File: config.mk
export PLATFORM = ihp-sg13g2
export DESIGN_NAME = spi_slave_flat
export DESIGN_NICKNAME = d
export VERILOG_FILES = /design/src/rtl/spi_pkg.sv /design/src/rtl/spi_slave_if.sv /design/src/rtl/spi_sync_edge.sv /design/src/rtl/spi_slave.sv /design/src/flat_wrapper.sv
export SDC_FILE = /design/constraint.sdc
export NUM_CORES = 1
export LEC_CHECK = 0
export BUFFER_PORTS_ARGS = -buffer_cell sg13g2_buf_4
export CORE_AREA = 20 20 142 97
export CTS_CLUSTER_DIAMETER = 120
export DETAILED_ROUTE_END_ITERATION = 7
export DIE_AREA = 0 0 162 117
export REMOVE_ABC_BUFFERS = 1
export SLEW_MARGIN = 0
export SYNTH_ARGS = -nofsm -noshare
export SYNTH_HDL_FRONTEND = slang
export SYNTH_SLANG_ARGS = --single-unit
File: constraint.sdc
create_clock -name clk -period 1.2 [get_ports clk]
set_input_delay 0.12 -clock clk [delete_from_list [all_inputs] [get_ports clk]]
set_output_delay 0.12 -clock clk [all_outputs]
set_load 0.01 [all_outputs]
File: src/rtl/spi_pkg.sv
// Shared SPI definitions: FSM state encoding and byte width, common to the
// slave RTL and the spi_master benches.
package spi_pkg;

  localparam int SPI_BYTE_W = 8;
  localparam int SPI_CNT_W  = $clog2(SPI_BYTE_W);

  typedef enum logic [1:0] {
    ST_IDLE  = 2'd0,
    ST_LOAD  = 2'd1,
    ST_SHIFT = 2'd2
  } spi_state_e;

endpackage

File: src/rtl/spi_slave_if.sv
// Pin-level SPI lines plus the byte-level tx/rx handshake of spi_slave.
interface spi_slave_if;
  import spi_pkg::*;

  logic                  ss;
  logic                  sck;
  logic                  mosi;
  logic                  miso;
  logic                  miso_oe;
  logic [SPI_BYTE_W-1:0] tx_data;
  logic                  tx_valid;
  logic                  tx_ready;
  logic [SPI_BYTE_W-1:0] data_out;
  logic                  new_data;
  logic                  busy;
  logic                  tx_underrun;

  modport slave (
    input  ss, sck, mosi, tx_data, tx_valid,
    output miso, miso_oe, tx_ready, data_out, new_data, busy, tx_underrun
  );

  modport master (
    output ss, sck, mosi, tx_data, tx_valid,
    input  miso, miso_oe, tx_ready, data_out, new_data, busy, tx_underrun
  );
endinterface

File: src/rtl/spi_sync_edge.sv
// Multi-flop synchronizer for one asynchronous input, with single-cycle
// rise/fall pulses taken from the last stage against a delayed copy.
module spi_sync_edge #(
  parameter int   STAGES  = 2,
  parameter logic RST_VAL = 1'b0
) (
  input  logic clk,
  input  logic rst,
  input  logic din,
  output logic dout,
  output logic rise,
  output logic fall
);

  logic [STAGES-1:0] sync_q;
  logic              dly_q;

  // NOTE: sequential state uses non-blocking assignments so every flop samples
  // the pre-edge value of its neighbour; blocking here would collapse the chain.
  always_ff @(posedge clk or posedge rst) begin
    if (rst) begin
      sync_q <= {STAGES{RST_VAL}};
      dly_q  <= RST_VAL;
    end else begin
      sync_q <= {sync_q[STAGES-2:0], din};
      dly_q  <= sync_q[STAGES-1];
    end
  end

  assign dout = sync_q[STAGES-1];
  assign rise = dout & ~dly_q;
  assign fall = ~dout & dly_q;

endmodule

File: src/rtl/spi_slave.sv
// SPI mode-0 responder: oversampled ss/sck/mosi, MSB-first byte shifting,
// one-entry tx buffer with IDLE_BYTE substitution on underrun.
module spi_slave
  import spi_pkg::*;
#(
  parameter int                    SYNC_STAGES = 2,
  parameter logic [SPI_BYTE_W-1:0] IDLE_BYTE   = 8'hFF
) (
  input  logic        clk,
  input  logic        rst,
  spi_slave_if.slave  bus
);

  logic ss_sync, ss_rise, ss_fall;
  logic sck_sync, sck_rise, sck_fall;
  logic mosi_sync, mosi_rise, mosi_fall;

  spi_sync_edge #(.STAGES(SYNC_STAGES), .RST_VAL(1'b1)) u_sync_ss (
    .clk(clk), .rst(rst), .din(bus.ss),
    .dout(ss_sync), .rise(ss_rise), .fall(ss_fall)
  );

  spi_sync_edge #(.STAGES(SYNC_STAGES), .RST_VAL(1'b0)) u_sync_sck (
    .clk(clk), .rst(rst), .din(bus.sck),
    .dout(sck_sync), .rise(sck_rise), .fall(sck_fall)
  );

  spi_sync_edge #(.STAGES(SYNC_STAGES), .RST_VAL(1'b0)) u_sync_mosi (
    .clk(clk), .rst(rst), .din(bus.mosi),
    .dout(mosi_sync), .rise(mosi_rise), .fall(mosi_fall)
  );

  spi_state_e            state, state_next;
  logic [SPI_CNT_W-1:0]  bit_cnt;
  logic [SPI_BYTE_W-1:0] rx_shift;
  logic [SPI_BYTE_W-1:0] tx_shift;
  logic [SPI_BYTE_W-1:0] buf_data;
  logic                  buf_full;
  logic                  reload_pending;
  logic [SPI_BYTE_W-1:0] data_out_q;
  logic                  new_data_q;
  logic                  underrun_q;

  logic                  active;
  logic                  buf_write;
  logic                  load_now;
  logic [SPI_BYTE_W-1:0] rx_next;

  assign active    = (state == ST_SHIFT) && !ss_sync;
  assign buf_write = bus.tx_valid && !buf_full;
  // The fall after a completed byte reloads tx_shift instead of shifting it.
  assign load_now  = (state == ST_LOAD) || (active && sck_fall && reload_pending);
  assign rx_next   = {rx_shift[SPI_BYTE_W-2:0], mosi_sync};

  always_ff @(posedge clk or posedge rst) begin
    if (rst) state <= ST_IDLE;
    else     state <= state_next;
  end

  // NOTE: every output of an always_comb gets a default first; a path that
  // leaves it unassigned would infer a latch.
  always_comb begin
    state_next = state;
    unique case (state)
      ST_IDLE:  if (ss_fall) state_next = ST_LOAD;
      ST_LOAD:  state_next = ss_sync ? ST_IDLE : ST_SHIFT;
      ST_SHIFT: if (ss_sync) state_next = ST_IDLE;
      default:  state_next = ST_IDLE;
    endcase
  end

  always_ff @(posedge clk or posedge rst) begin
    if (rst) begin
      bit_cnt        <= '0;
      rx_shift       <= '0;
      tx_shift       <= '0;
      buf_data       <= '0;
      buf_full       <= 1'b0;
      reload_pending <= 1'b0;
      data_out_q     <= '0;
      new_data_q     <= 1'b0;
      underrun_q     <= 1'b0;
    end else begin
      new_data_q <= 1'b0;
      underrun_q <= 1'b0;

      if (buf_write) buf_data <= bus.tx_data;

      // A write into an empty buffer during a load is kept for the next load.
      if (load_now && buf_full) buf_full <= 1'b0;
      else if (buf_write)       buf_full <= 1'b1;

      if (load_now) begin
        tx_shift       <= buf_full ? buf_data : IDLE_BYTE;
        underrun_q     <= !buf_full;
        reload_pending <= 1'b0;
      end

      if (state == ST_IDLE) begin
        bit_cnt        <= '0;
        reload_pending <= 1'b0;
      end

      if (active) begin
        if (sck_rise) begin
          rx_shift <= rx_next;
          bit_cnt  <= bit_cnt + 1'b1;
          if (bit_cnt == SPI_CNT_W'(SPI_BYTE_W - 1)) begin
            data_out_q     <= rx_next;
            new_data_q     <= 1'b1;
            reload_pending <= 1'b1;
          end
        end else if (sck_fall && !reload_pending) begin
          tx_shift <= tx_shift << 1;
        end
      end
    end
  end

  assign bus.miso        = active && tx_shift[SPI_BYTE_W-1];
  assign bus.miso_oe     = !ss_sync;
  assign bus.busy        = !ss_sync;
  assign bus.tx_ready    = !buf_full;
  assign bus.data_out    = data_out_q;
  assign bus.new_data    = new_data_q;
  assign bus.tx_underrun = underrun_q;

endmodule
File: src/flat_wrapper.sv
// flat-port wrapper written by rule: the top's interface ports become plain ports
module spi_slave_flat import spi_pkg::*;
#(
  parameter int                    SYNC_STAGES = 2,
  parameter logic [SPI_BYTE_W-1:0] IDLE_BYTE   = 8'hFF
)
  (clk, rst, bus_ss, bus_sck, bus_mosi, bus_tx_data, bus_tx_valid, bus_miso, bus_miso_oe, bus_tx_ready, bus_data_out, bus_new_data, bus_busy, bus_tx_underrun);
  spi_slave_if bus_i ();
  input  logic clk;
  input  logic rst;
  input wire logic [$bits(bus_i.ss)-1:0] bus_ss;
  input wire logic [$bits(bus_i.sck)-1:0] bus_sck;
  input wire logic [$bits(bus_i.mosi)-1:0] bus_mosi;
  input wire logic [$bits(bus_i.tx_data)-1:0] bus_tx_data;
  input wire logic [$bits(bus_i.tx_valid)-1:0] bus_tx_valid;
  output wire logic [$bits(bus_i.miso)-1:0] bus_miso;
  output wire logic [$bits(bus_i.miso_oe)-1:0] bus_miso_oe;
  output wire logic [$bits(bus_i.tx_ready)-1:0] bus_tx_ready;
  output wire logic [$bits(bus_i.data_out)-1:0] bus_data_out;
  output wire logic [$bits(bus_i.new_data)-1:0] bus_new_data;
  output wire logic [$bits(bus_i.busy)-1:0] bus_busy;
  output wire logic [$bits(bus_i.tx_underrun)-1:0] bus_tx_underrun;
  assign bus_i.ss = bus_ss;
  assign bus_i.sck = bus_sck;
  assign bus_i.mosi = bus_mosi;
  assign bus_i.tx_data = bus_tx_data;
  assign bus_i.tx_valid = bus_tx_valid;
  assign bus_miso = bus_i.miso;
  assign bus_miso_oe = bus_i.miso_oe;
  assign bus_tx_ready = bus_i.tx_ready;
  assign bus_data_out = bus_i.data_out;
  assign bus_new_data = bus_i.new_data;
  assign bus_busy = bus_i.busy;
  assign bus_tx_underrun = bus_i.tx_underrun;
  spi_slave #(.SYNC_STAGES(SYNC_STAGES), .IDLE_BYTE(IDLE_BYTE)) u_core (.clk(clk), .rst(rst), .bus(bus_i));
endmodule
# --- After elaboration in Yosys (flattened, before gate mapping) ---
# Index checks and enable logic that the tools add are counted.
op_classes:
  add_sub_neg: 1
  eq_ne: 5
  reduce_logical: 16
  bitwise: 6
  n_mux: 23
op_table:
  columns: ["operator", "count"]
  rows:
  - ["$mux 8", 5]
  - ["$mux 1", 11]
  - ["$mux 3", 3]
  - ["$logic_and 1x1->1", 7]
  - ["$mux 2", 3]
  - ["$pmux 2 s3", 1]
  - ["$reduce_and 2->1", 2]
  - ["$add 3x1->3 const B", 1]
  - ["$and 1x1->1", 3]
  - ["$eq 3x3->1 const B", 1]
  - ["$logic_not 1->1", 3]
  - ["$not 1->1", 3]
  - ["$reduce_and 3->1", 1]
  - ["$eq 2x1->1 const B", 1]
  - ["$eq 2x2->1 const B", 1]
  - ["$logic_not 2->1", 1]
  - ["$ne 2x1->1 const B", 1]
  - ["$ne 2x2->1 const B", 1]
  - ["$reduce_bool 2->1", 1]
  - ["$logic_or 1x1->1", 1]
totals:
  register_bits: 48
  output_inout_bits: 14

# --- Longest topological paths before layout ---
# Gate-level depths: netlist of the first run.
logic_depth:
  depth_word: 10
  depth_mapped: 6

# --- Modules after synthesis ---
# Synthesis of the first run repeated with hierarchy kept, for this count alone.
unflattened:
  hier_cells: 188
  hier_area_um2: 3960.4
by_module_without_submodules:
  columns: ["mod", "area_per_inst_um2", "instances", "cells_each"]
  rows:
  - ["spi_slave", 3430.6, 1, 168]
  - ["spi_sync_edge (u_core.u_sync_mosi ...)", 170.6, 2, 6]
  - ["spi_sync_edge (u_core.u_sync_ss)", 188.7, 1, 8]

# --- Worst setup path after synthesis of the first run ---
# No wires, ideal clock.
synth_timing:
  path_type: "flip-flop to flip-flop"
  startpoint: "register u_core.u_sync_sck.dly_q"
  endpoint: "register u_core.data_out_q[0], in the netlist u_core.bus.data_out[0]"
  t_arrival_ps: 818
  required_ps: 1078
  stages_incl_launch_ff: 6
  path_slack_ps: 260
  setup_ps: 122
  cell_sequence: "dfrbpq_1 > nand2b_1 > nor3_2 > and3_1 > buf_8 > mux2_1"
synth_via:
  elab_chain_len: 3
synth_lines:
  columns: ["element", "line_no", "rtl"]
  rows:
  - ["start: declaration", "spi_sync_edge.sv:16", "logic dly_q;"]
  - ["start signal: assignment", "spi_sync_edge.sv:26", "dly_q <= sync_q[STAGES-1];"]
  - ["$not 1->1", "spi_sync_edge.sv:31", "assign rise = dout & ~dly_q;"]
  - ["$and 1x1->1", "spi_sync_edge.sv:31", null]
  - ["$reduce_and 3->1 (no line)", null, null]
  - ["end signal: assignment", "spi_slave.sv:109", "data_out_q <= rx_next;"]
  - ["end: declaration", "spi_slave.sv:40", "logic [SPI_BYTE_W-1:0] data_out_q;"]
# No other way between the ends.
# A chain may end at the register's enable or synchronous reset.

# --- Final worst setup path of the first run ---
layout_timing:
  startpoint: "register u_core.u_sync_ss.sync_q[1]"
  endpoint: "output bus_miso"
layout_via:
  elab_chain_len: 3
layout_lines:
  columns: ["element", "line_no", "rtl"]
  rows:
  - ["start: declaration", "spi_sync_edge.sv:15", "logic [STAGES-1:0] sync_q;"]
  - ["start signal: assignment", "spi_sync_edge.sv:22", "sync_q <= {STAGES{RST_VAL}};"]
  - ["start signal: assignment", "spi_sync_edge.sv:25", "sync_q <= {sync_q[STAGES-2:0], din};"]
  - ["$logic_not 1->1", "spi_slave.sv:49", "assign active = (state == ST_SHIFT) && !ss_sync;"]
  - ["$logic_and 1x1->1", "spi_slave.sv:49", null]
  - ["$logic_and 1x1->1", "spi_slave.sv:120", "assign bus.miso = active && tx_shift[SPI_BYTE_W-1];"]
  - ["end: declaration", "flat_wrapper.sv:16", "output wire logic [$bits(bus_i.miso)-1:0] bus_miso;"]
# No other way between the ends.

==> results of run 1 <==
[sequential cells by signal, summed over array words and instances, names as in the netlist, 2 cells and up]
register / count
u_core.rx_shift: 7
u_core.u_sync_mosi.sync_q: 2
u_core.bus.data_out: 8
u_core.bit_cnt: 3
u_core.u_sync_sck.sync_q: 2
u_core.buf_data: 8
u_core.tx_shift: 8
u_core.u_sync_ss.sync_q: 2
u_core.state: 2
[kinds of logic (layout without fill, tap and decap cells)]
logic type                after synthesis  after routing
AOI/OAI and AO/OA                      13             13
muxes                                  25             25
buffers and inverters                  19             68
xor gates and xnor gates                1              1
DFF                                    48             48
and+or+nand+nor                        46             46
[area by class of cell]
class,instances,share of cell area
clock buffer,9,0.03159
inverter,13,0.01711
multi-input combinational,85,0.2457
sequential,48,0.5687
timing repair buffer,46,0.1369
[cells in the final DEF (no fill, tap or decap), types with 2 or more instances in the layout]
| cell type | instances |
|---|---|
| or2_1 | 8 |
| dlygate4sd3_1 | 2 |
| dfrbpq_1 | 48 |
| buf_4 | 37 |
| mux2_1 | 25 |
| and2_1 | 2 |
| buf_1 | 10 |
| o21ai_1 | 12 |
| nor2_1 | 6 |
| buf_2 | 6 |
| nand2b_2 | 2 |
| nand2b_1 | 4 |
| nand3_1 | 7 |
| inv_1 | 13 |
| nor3_2 | 2 |
| nand3b_1 | 2 |
| nand2_1 | 9 |
[path summary, 6_finish.rpt]
kind / start / endpoint / depth (start not counted)
max in group asynchronous: rst / u_core.rx_shift[6] / 4
worst min register to register: u_core.u_sync_sck.sync_q[0] / u_core.u_sync_sck.sync_q[1] / 0
min in group asynchronous: rst / u_core.u_sync_ss.sync_q[1] / 2
worst max register to register: u_core.u_sync_sck.dly_q / u_core.bus.data_out[1] / 5
worst max-delay path: u_core.u_sync_ss.sync_q[1] / bus_miso / 4
worst min-delay path: bus_ss / u_core.u_sync_ss.sync_q[0] / 2
[where the power goes]
| part | internal [uW] | switching [uW] | total (uW) |
|---|---|---|---|
| Combinational | 240 | 177 | 417 |
| Sequential | 2550 | 103 | 2650 |
| Clock | 275 | 317 | 593 |
[repair_timing]
item,4_1_cts,5_1_grt
hold endpoints to repair,2,0
hold buffers,2,0
gates resized for setup,0,2
endpoints found under the setup margin,0,14
setup buffers,0,1
[metrics by stage]
step                cell area, um^2  worst slack, ns  cells  power [uW]  TNS [ns]
CTS                            4124          0.03188    200        3682         0
detailed placement             3961          0.05985    189        3094         0
global route                   4135         -0.01196    201        3808  -0.01196
finish                         4135          0.09243    201        3659         0
floorplan                      3438          0.03320    146        2934         0
global placement               3961          0.07265    189        3074         0
[per-layer routing]
layer | vias to the layer above | wire [um]
Metal1 | 640 | -
Metal2 | 557 | 2751
Metal3 | 11 | 2327
Metal4 | 0 | 32
Metal5 | - | 0
==> impl_metrics.env, run 1 <==
export IMPL_io_buffers=27
export IMPL_critPathMaxStageDelay_ns=0.25
export IMPL_critPathKind="register to primary output"
export IMPL_cts_root_buf="buf_4"
export IMPL_ant_nets=0
export IMPL_worst_pin_slew_ns=0.2767
export IMPL_peakVddDrop_mv=5.654
export IMPL_cp_max_fo=6
export IMPL_synth_top_cell_by_area="dfrbpq_1"
export IMPL_min_period_ns=1.108
export IMPL_synth_compound_area_frac=0.03363
export IMPL_synth_simple_area_share=0.1226
export IMPL_synth_area_um2=3507
export IMPL_grt_pass1_wl_um=8222
export IMPL_numCtsBuffers=9
export IMPL_startpoint_type="register"
export IMPL_vias=1208
export IMPL_synthMuxAreaShare=0.1293
export IMPL_cp_required_ns=1.08
export IMPL_io_pins=28
export IMPL_synth_flop_cell="dfrbpq_1"
export IMPL_fp_row_count=19
export IMPL_crit_chain="nand3b_1 -> buf_1 -> nor2_1 -> buf_4"
export IMPL_core_area_um2=8722
export IMPL_antenna_found_initial=0
export IMPL_fill_cells=469
export IMPL_synth_area_leaders="dfrbpq_1 (67%), mux2_1 (13%), o21ai_1 (3.1%), or2_1 (2.1%), inv_1 (2.0%)"
export IMPL_fin_crit_sh=0.9230
export IMPL_clockBufferDepth=2
export IMPL_totalWireLength_um=5110
export IMPL_cts_htree_levels=3
export IMPL_hold_viol=0
export IMPL_fp_dieH_um=117
export IMPL_first_iter_violations=39
export IMPL_syn2layout_area_growth_pct=17.90
export IMPL_nets=217
export IMPL_yosys_cell_types_count=23
export IMPL_synth_comb_area_leader="multiplexers"
export IMPL_drv_cap=0
export IMPL_grt_overflow_total=0
export IMPL_wire_per_inst_um=25.42
export IMPL_yosys_warnings=1
export IMPL_dieWidth_um=162
export IMPL_p_per_area_nw_per_um2=884.8
export IMPL_via_per_inst=6.010
export IMPL_seqCellArea_um2=2351
export IMPL_synth_seq_cells=48
export IMPL_dp_hpwl_um=4006
export IMPL_clk_latency_ns=0.23
export IMPL_path_clk_slew_ns=0.04
export IMPL_skew_ns=0.005683
export IMPL_metal3_usage=0.06419
export IMPL_metal4_usage=0
export IMPL_setup_viol=0
export IMPL_ys_seq_area_frac=0.6705
export IMPL_dr_pass1_iters=4
export IMPL_grt_util_all_layers=0.03929
export IMPL_r2r_slack_ns=0.10
export IMPL_fanout_violations=0
export IMPL_yosys_top_cells_count="dfrbpq_1 (48), mux2_1 (25), inv_1 (13), o21ai_1 (12), nand2_1 (9)"
export IMPL_grt_pass1_vias=1316
export IMPL_worst_setup_path_end_kind="primary output"
export IMPL_place_congestion=0.4897
export IMPL_syn_inst=152
export IMPL_critical_path_slowest_cell="dfrbpq_1"
export IMPL_synth_xor_area_frac=0.004139
export IMPL_globalRoutemetal2Util=0.09665
export IMPL_path_buf_inv=2
export IMPL_holdCritPathClass="primary input to register"
export IMPL_multiInputGateArea_um2=1016
export IMPL_tritoncts="built"
export IMPL_drive_gt1_frac=0.2388
export IMPL_status="finished, final reports clean"
export IMPL_p_leak_uw=0.3176
export IMPL_dieArea_um2=18950
export IMPL_diodes=0
export IMPL_yosysTopAreaCellShare=0.6705
export IMPL_cp_top_family="simple AND/OR/NAND/NOR gates"
export IMPL_holdWs_ns=0.03020
export IMPL_maxSlewViolCount=0
export IMPL_cts_sinks=48
export IMPL_start_util=0.4021
export IMPL_crit_arrival_ns=0.99
export IMPL_taps=0
export IMPL_maxSlewHeadroom=0.8897
export IMPL_utilization=0.4741
export IMPL_grt_max_degree=9
export IMPL_avgSynthCellArea_um2=23.07
export IMPL_yosysMostFrequentCell="dfrbpq_1"
export IMPL_grt_most_used_layer="Metal2"
export IMPL_max_freq_ghz=0.9029
export IMPL_drc=0
(Power assumes the default switching activity.)
==> run 2: changes to the inputs <==
==> constraint.sdc (replaced) <==
create_clock -name clk -period 1.22 [get_ports clk]
set_input_delay 0.122 -clock clk [delete_from_list [all_inputs] [get_ports clk]]
set_output_delay 0.122 -clock clk [all_outputs]
set_load 0.01 [all_outputs]
==> impl_metrics.env, run 2 (synthesis results as in run 1) <==
export IMPL_status="finished, final reports clean"
export IMPL_start_util=0.4021
export IMPL_critPathMaxStageDelay_ns=0.25
export IMPL_clk_latency_ns=0.22
export IMPL_finalSetupTns_ns=0
export IMPL_place_congestion=0.4898
export IMPL_cts_root_buf="buf_4"
export IMPL_fp_row_count=19
export IMPL_totalWireLength_um=5081
export IMPL_setup_viol=0
export IMPL_max_freq_ghz=0.9033
export IMPL_diodes=0
export IMPL_io_pins=28
export IMPL_final_common_cell="dfrbpq_1"
export IMPL_wire_per_inst_um=25.03
export IMPL_vias=1171
export IMPL_grt_overflow_total=0
export IMPL_grt_pass1_wl_um=8445
export IMPL_cp_max_fo=6
export IMPL_dieWidth_um=162
export IMPL_grt_max_degree=9
export IMPL_numCtsBuffers=9
export IMPL_core_area_um2=8722
export IMPL_holdWs_ns=0.08750
export IMPL_path_clk_slew_ns=0.04
export IMPL_mostFrequentLayoutCells="dfrbpq_1 (48), buf_4 (37), mux2_1 (25)"
export IMPL_taps=0
export IMPL_cts_htree_levels=3
export IMPL_path_common_cell="buf_4"
export IMPL_total_power_uw=3598
export IMPL_worst_pin_slew_ns=0.2269
export IMPL_peakVddDrop_mv=6.564
export IMPL_fp_dieH_um=117
export IMPL_via_per_inst=5.768
export IMPL_cp_top_family="buffers and inverters"
export IMPL_clockBufferDepth=2
export IMPL_rsz0062_at_grt="false"
export IMPL_antenna_found_initial=0
export IMPL_syn2layout_area_growth_pct=19.40
export IMPL_nets=219
export IMPL_critical_path_slowest_cell="dfrbpq_1"
export IMPL_maxSlewHeadroom=0.9095
export IMPL_dr_pass1_iters=4
export IMPL_tritoncts="built"
export IMPL_p_per_area_nw_per_um2=859.2
export IMPL_first_iter_violations=61
export IMPL_crit_arrival_ns=0.99
export IMPL_grt_util_all_layers=0.04007
export IMPL_maxSlewViolCount=0
export IMPL_dieArea_um2=18950
export IMPL_fin_crit_sh=0.9075
export IMPL_min_period_ns=1.107
export IMPL_grt_pass1_vias=1319
export IMPL_holdCritPathClass="primary input to register"
export IMPL_skew_ns=0.002171
export IMPL_startpoint_type="register"
export IMPL_drive_gt1_frac=0.2365
export IMPL_multiInputGateArea_um2=1016
export IMPL_critPathKind="register to primary output"
export IMPL_hold_viol=0
export IMPL_drc=0
export IMPL_path_buf_inv=3
export IMPL_io_buffers=27
export IMPL_ant_nets=0
export IMPL_drv_cap=0
export IMPL_cts_sinks=48
export IMPL_seqCellArea_um2=2351
export IMPL_fanout_violations=0
export IMPL_worst_setup_path_end_kind="primary output"
export IMPL_dp_hpwl_um=4003
export IMPL_fill_cells=474
export IMPL_cp_required_ns=1.10
export IMPL_p_leak_uw=0.3143
export IMPL_crit_chain="nand3b_1 -> buf_4 -> buf_1 -> nor2_1 -> buf_4"
## run 2: stage by stage
stage                 util  area, um^2  setup WS (ns)  std cells
global placement    0.4558        3975        0.09415        188
finish              0.4801        4188         0.1129        203
global route        0.4801        4188       0.004348        203
detailed placement  0.4558        3975        0.07440        188
CTS                 0.4745        4139        0.04360        199
floorplan                -        3438        0.05120        146
## run 2: final timing paths
check,from,slack [ns],cells past startpoint,endpoint
max,u_core.u_sync_ss.sync_q[1],0.11,5,bus_miso
min,bus_tx_data[1],0.09,2,u_core.buf_data[1]
max reg2reg,u_core.state[1],0.11,5,u_core.bus.data_out[5]
min reg2reg,u_core.u_sync_mosi.sync_q[0],0.20,0,u_core.u_sync_mosi.sync_q[1]
max in group asynchronous,rst,0.67,3,u_core.u_sync_sck.dly_q
min in group asynchronous,rst,0.26,2,u_core.u_sync_ss.sync_q[1]
## run 2: metal layers
metal	GRT usage	vias up	wire length [um]
Metal5	0	-	0
Metal3	0.06641	2	2242
Metal4	0	0	2
Metal1	-	646	-
Metal2	0.09737	523	2836
## run 2: layout make-up
| type | instances | share of cell area |
|---|---|---|
| Clock buffer | 9 | 0.03120 |
| Timing Repair Buffer | 48 | 0.1477 |
| Sequential cell | 48 | 0.5615 |
| Inverter | 13 | 0.01690 |
| Multi-Input combinational cell | 85 | 0.2426 |
## run 2: repair_timing
action | CTS | global route
setup buffers | 0 | 3
resized for setup | 0 | 1
hold buffers | 2 | 1
setup endpoints to repair | 0 | 15
endpoints found under the hold margin | 2 | 1
## run 2: power by group
group / switching [uW] / total, uW / internal [uW]
Combinational: 171 / 414 / 243
Sequential: 106 / 2610 / 2510
Clock: 301 / 572 / 271
==> run 3: changes to the inputs <==
--- a/config.mk
+++ b/config.mk
@@ -6,10 +6,10 @@
 export NUM_CORES = 1
 export LEC_CHECK = 0
 export BUFFER_PORTS_ARGS = -buffer_cell sg13g2_buf_4
-export CORE_AREA = 20 20 142 97
+export CORE_AREA = 20 20 141 96
 export CTS_CLUSTER_DIAMETER = 120
 export DETAILED_ROUTE_END_ITERATION = 7
-export DIE_AREA = 0 0 162 117
+export DIE_AREA = 0 0 161 116
 export REMOVE_ABC_BUFFERS = 1
 export SLEW_MARGIN = 0
 export SYNTH_ARGS = -nofsm -noshare
==> impl_metrics.env, run 3 (synthesis results as in run 1) <==
export IMPL_grt_pass1_wl_um=8416
export IMPL_wire_per_inst_um=25.43
export IMPL_dieArea_um2=18680
export IMPL_fill_cells=479
export IMPL_p_int_uw=3021
export IMPL_design_area_um2=4200
export IMPL_grt_max_degree=9
export IMPL_cp_max_fo=7
export IMPL_grt_overflow_total=0
export IMPL_cts_root_buf="buf_4"
export IMPL_p_leak_uw=0.3070
export IMPL_dpl_cell_area_um2=3992
export IMPL_first_iter_violations=70
export IMPL_syn2layout_area_growth_pct=19.76
export IMPL_worst_pin_slew_ns=0.2325
export IMPL_fanout_violations=0
export IMPL_io_buffers=27
export IMPL_drc=0
export IMPL_pre_cts_ws_ns=0.08924
export IMPL_start_util=0.4053
export IMPL_status="finished, final reports clean"
export IMPL_drv_cap=0
export IMPL_finalSetupTns_ns=0
export IMPL_seqCellArea_um2=2351
export IMPL_rsz0062_at_grt="false"
export IMPL_totalWireLength_um=5214
export IMPL_antenna_found_initial=0
export IMPL_critPathKind="register to register"
export IMPL_cp_required_ns=1.33
export IMPL_min_period_ns=1.136
export IMPL_fin_ws_ns=0.08436
export IMPL_path_clk_slew_ns=0.04
export IMPL_place_congestion=0.4855
export IMPL_fin_crit_sh=0.9309
export IMPL_maxSlewViolCount=0
export IMPL_netSwitchingFraction=0.1641
export IMPL_comb_power_share=0.118
export IMPL_hold_viol=0
export IMPL_total_power_uw=3614
export IMPL_wl_metal3_um=2436
export IMPL_tritoncts="built"
export IMPL_mostFrequentLayoutCells="dfrbpq_1 (48), buf_4 (37), mux2_1 (25)"
export IMPL_diodes=0
export IMPL_nets=221
export IMPL_clk_latency_ns=0.22
export IMPL_metal2_length_um=2764
export IMPL_clockBufferDepth=2
export IMPL_crit_arrival_ns=1.25
export IMPL_vias=1186
export IMPL_seq_power_share=0.721
export IMPL_grt_util_all_layers=0.04017
export IMPL_dp_hpwl_um=4135
export IMPL_io_pins=28
export IMPL_grt_pass1_vias=1320
export IMPL_peakVddDrop_mv=11.00
export IMPL_wl_metal4_um=13
export IMPL_numCtsBuffers=9
export IMPL_core_area_um2=8653
export IMPL_maxSlewHeadroom=0.9073
export IMPL_setup_viol=0
export IMPL_holdCritPathClass="primary input to register"
export IMPL_worst_setup_path_end_kind="register"
export IMPL_startpoint_type="register"
export IMPL_power_switching_uw=593.2
export IMPL_cts_repair_resized=0
export IMPL_drive_gt1_frac=0.2293
export IMPL_fp_row_count=19
export IMPL_final_common_cell="dfrbpq_1"
export IMPL_taps=0
export IMPL_via_per_inst=5.785
export IMPL_multiInputGateArea_um2=1016
export IMPL_p_per_area_nw_per_um2=860.4
export IMPL_dr_pass1_iters=4
export IMPL_clkPwrFrac=0.160
export IMPL_ant_nets=0
export IMPL_dieWidth_um=161
export IMPL_cts_htree_levels=3
export IMPL_max_freq_ghz=0.8806
export IMPL_fp_dieH_um=116
export IMPL_skew_ns=0.002438
export IMPL_cts_sinks=48
run 3: metrics by stage:
step | util | hold slack [ns] | instances
2_1_floorplan | - | 0.1542 | 146
3_3_place_gp | 0.4613 | 0.1851 | 189
3_5_place_dp | 0.4613 | 0.1872 | 189
4_1_cts | 0.4802 | 0.001742 | 200
5_1_grt | 0.4854 | 0.06317 | 205
6_report | 0.4854 | 0.08596 | 205
run 3: metal layers:
metal | global-route usage | part of all wire | vias up
Metal1 | - | - | 650
Metal2 | 0.09711 | 0.53 | 533
Metal3 | 0.06693 | 0.47 | 3
Metal4 | 0 | 0.0025 | 0
Metal5 | 0 | 0 | -
run 3: final timing paths:
kind	start	endpoint	slack, ns	cells after the start
worst max register to register	u_core.u_sync_sck.dly_q	u_core.bus.data_out[5]	0.08	5
worst min register to register	u_core.u_sync_sck.sync_q[0]	u_core.u_sync_sck.sync_q[1]	0.20	0
worst min-delay path	bus_tx_data[3]	u_core.buf_data[3]	0.09	2
max in group asynchronous	rst	u_core.buf_data[0]	0.64	3
worst max-delay path	u_core.u_sync_sck.dly_q	u_core.bus.data_out[5]	0.08	5
min in group asynchronous	rst	u_core.u_sync_sck.sync_q[0]	0.28	2
run 3: power groups by stage:
stage | Clock (uW) | Combinational, uW | Sequential [uW]
5_1_grt | 652 | 474 | 2630
3_3_place_gp | 0 | 399 | 2620
6_report | 580 | 428 | 2610
2_1_floorplan | 0 | 285 | 2600
4_1_cts | 603 | 428 | 2610
3_5_place_dp | 0 | 421 | 2640
run 3: what timing repair did:
item                                    4_1_cts  5_1_grt
endpoints found under the hold margin         2        1
endpoints found under the setup margin        0        7
hold buffers                                  2        1
setup buffers                                 0        4
run 3: worst max-delay path, stage by stage, from the launching register on:
cell and delay [ns]:
dfrbpq_1 0.19, nand2b_1 0.14, nor3_2 0.15, and3_1 0.20, buf_2 0.16, mux2_1 0.18
run 3: cell type report:
type | count | area share
flip-flops and latches | 48 | 0.5598
multi-input cells | 85 | 0.2419
repair buffers | 50 | 0.1503
clock buffers | 9 | 0.03110
inverters | 13 | 0.01685
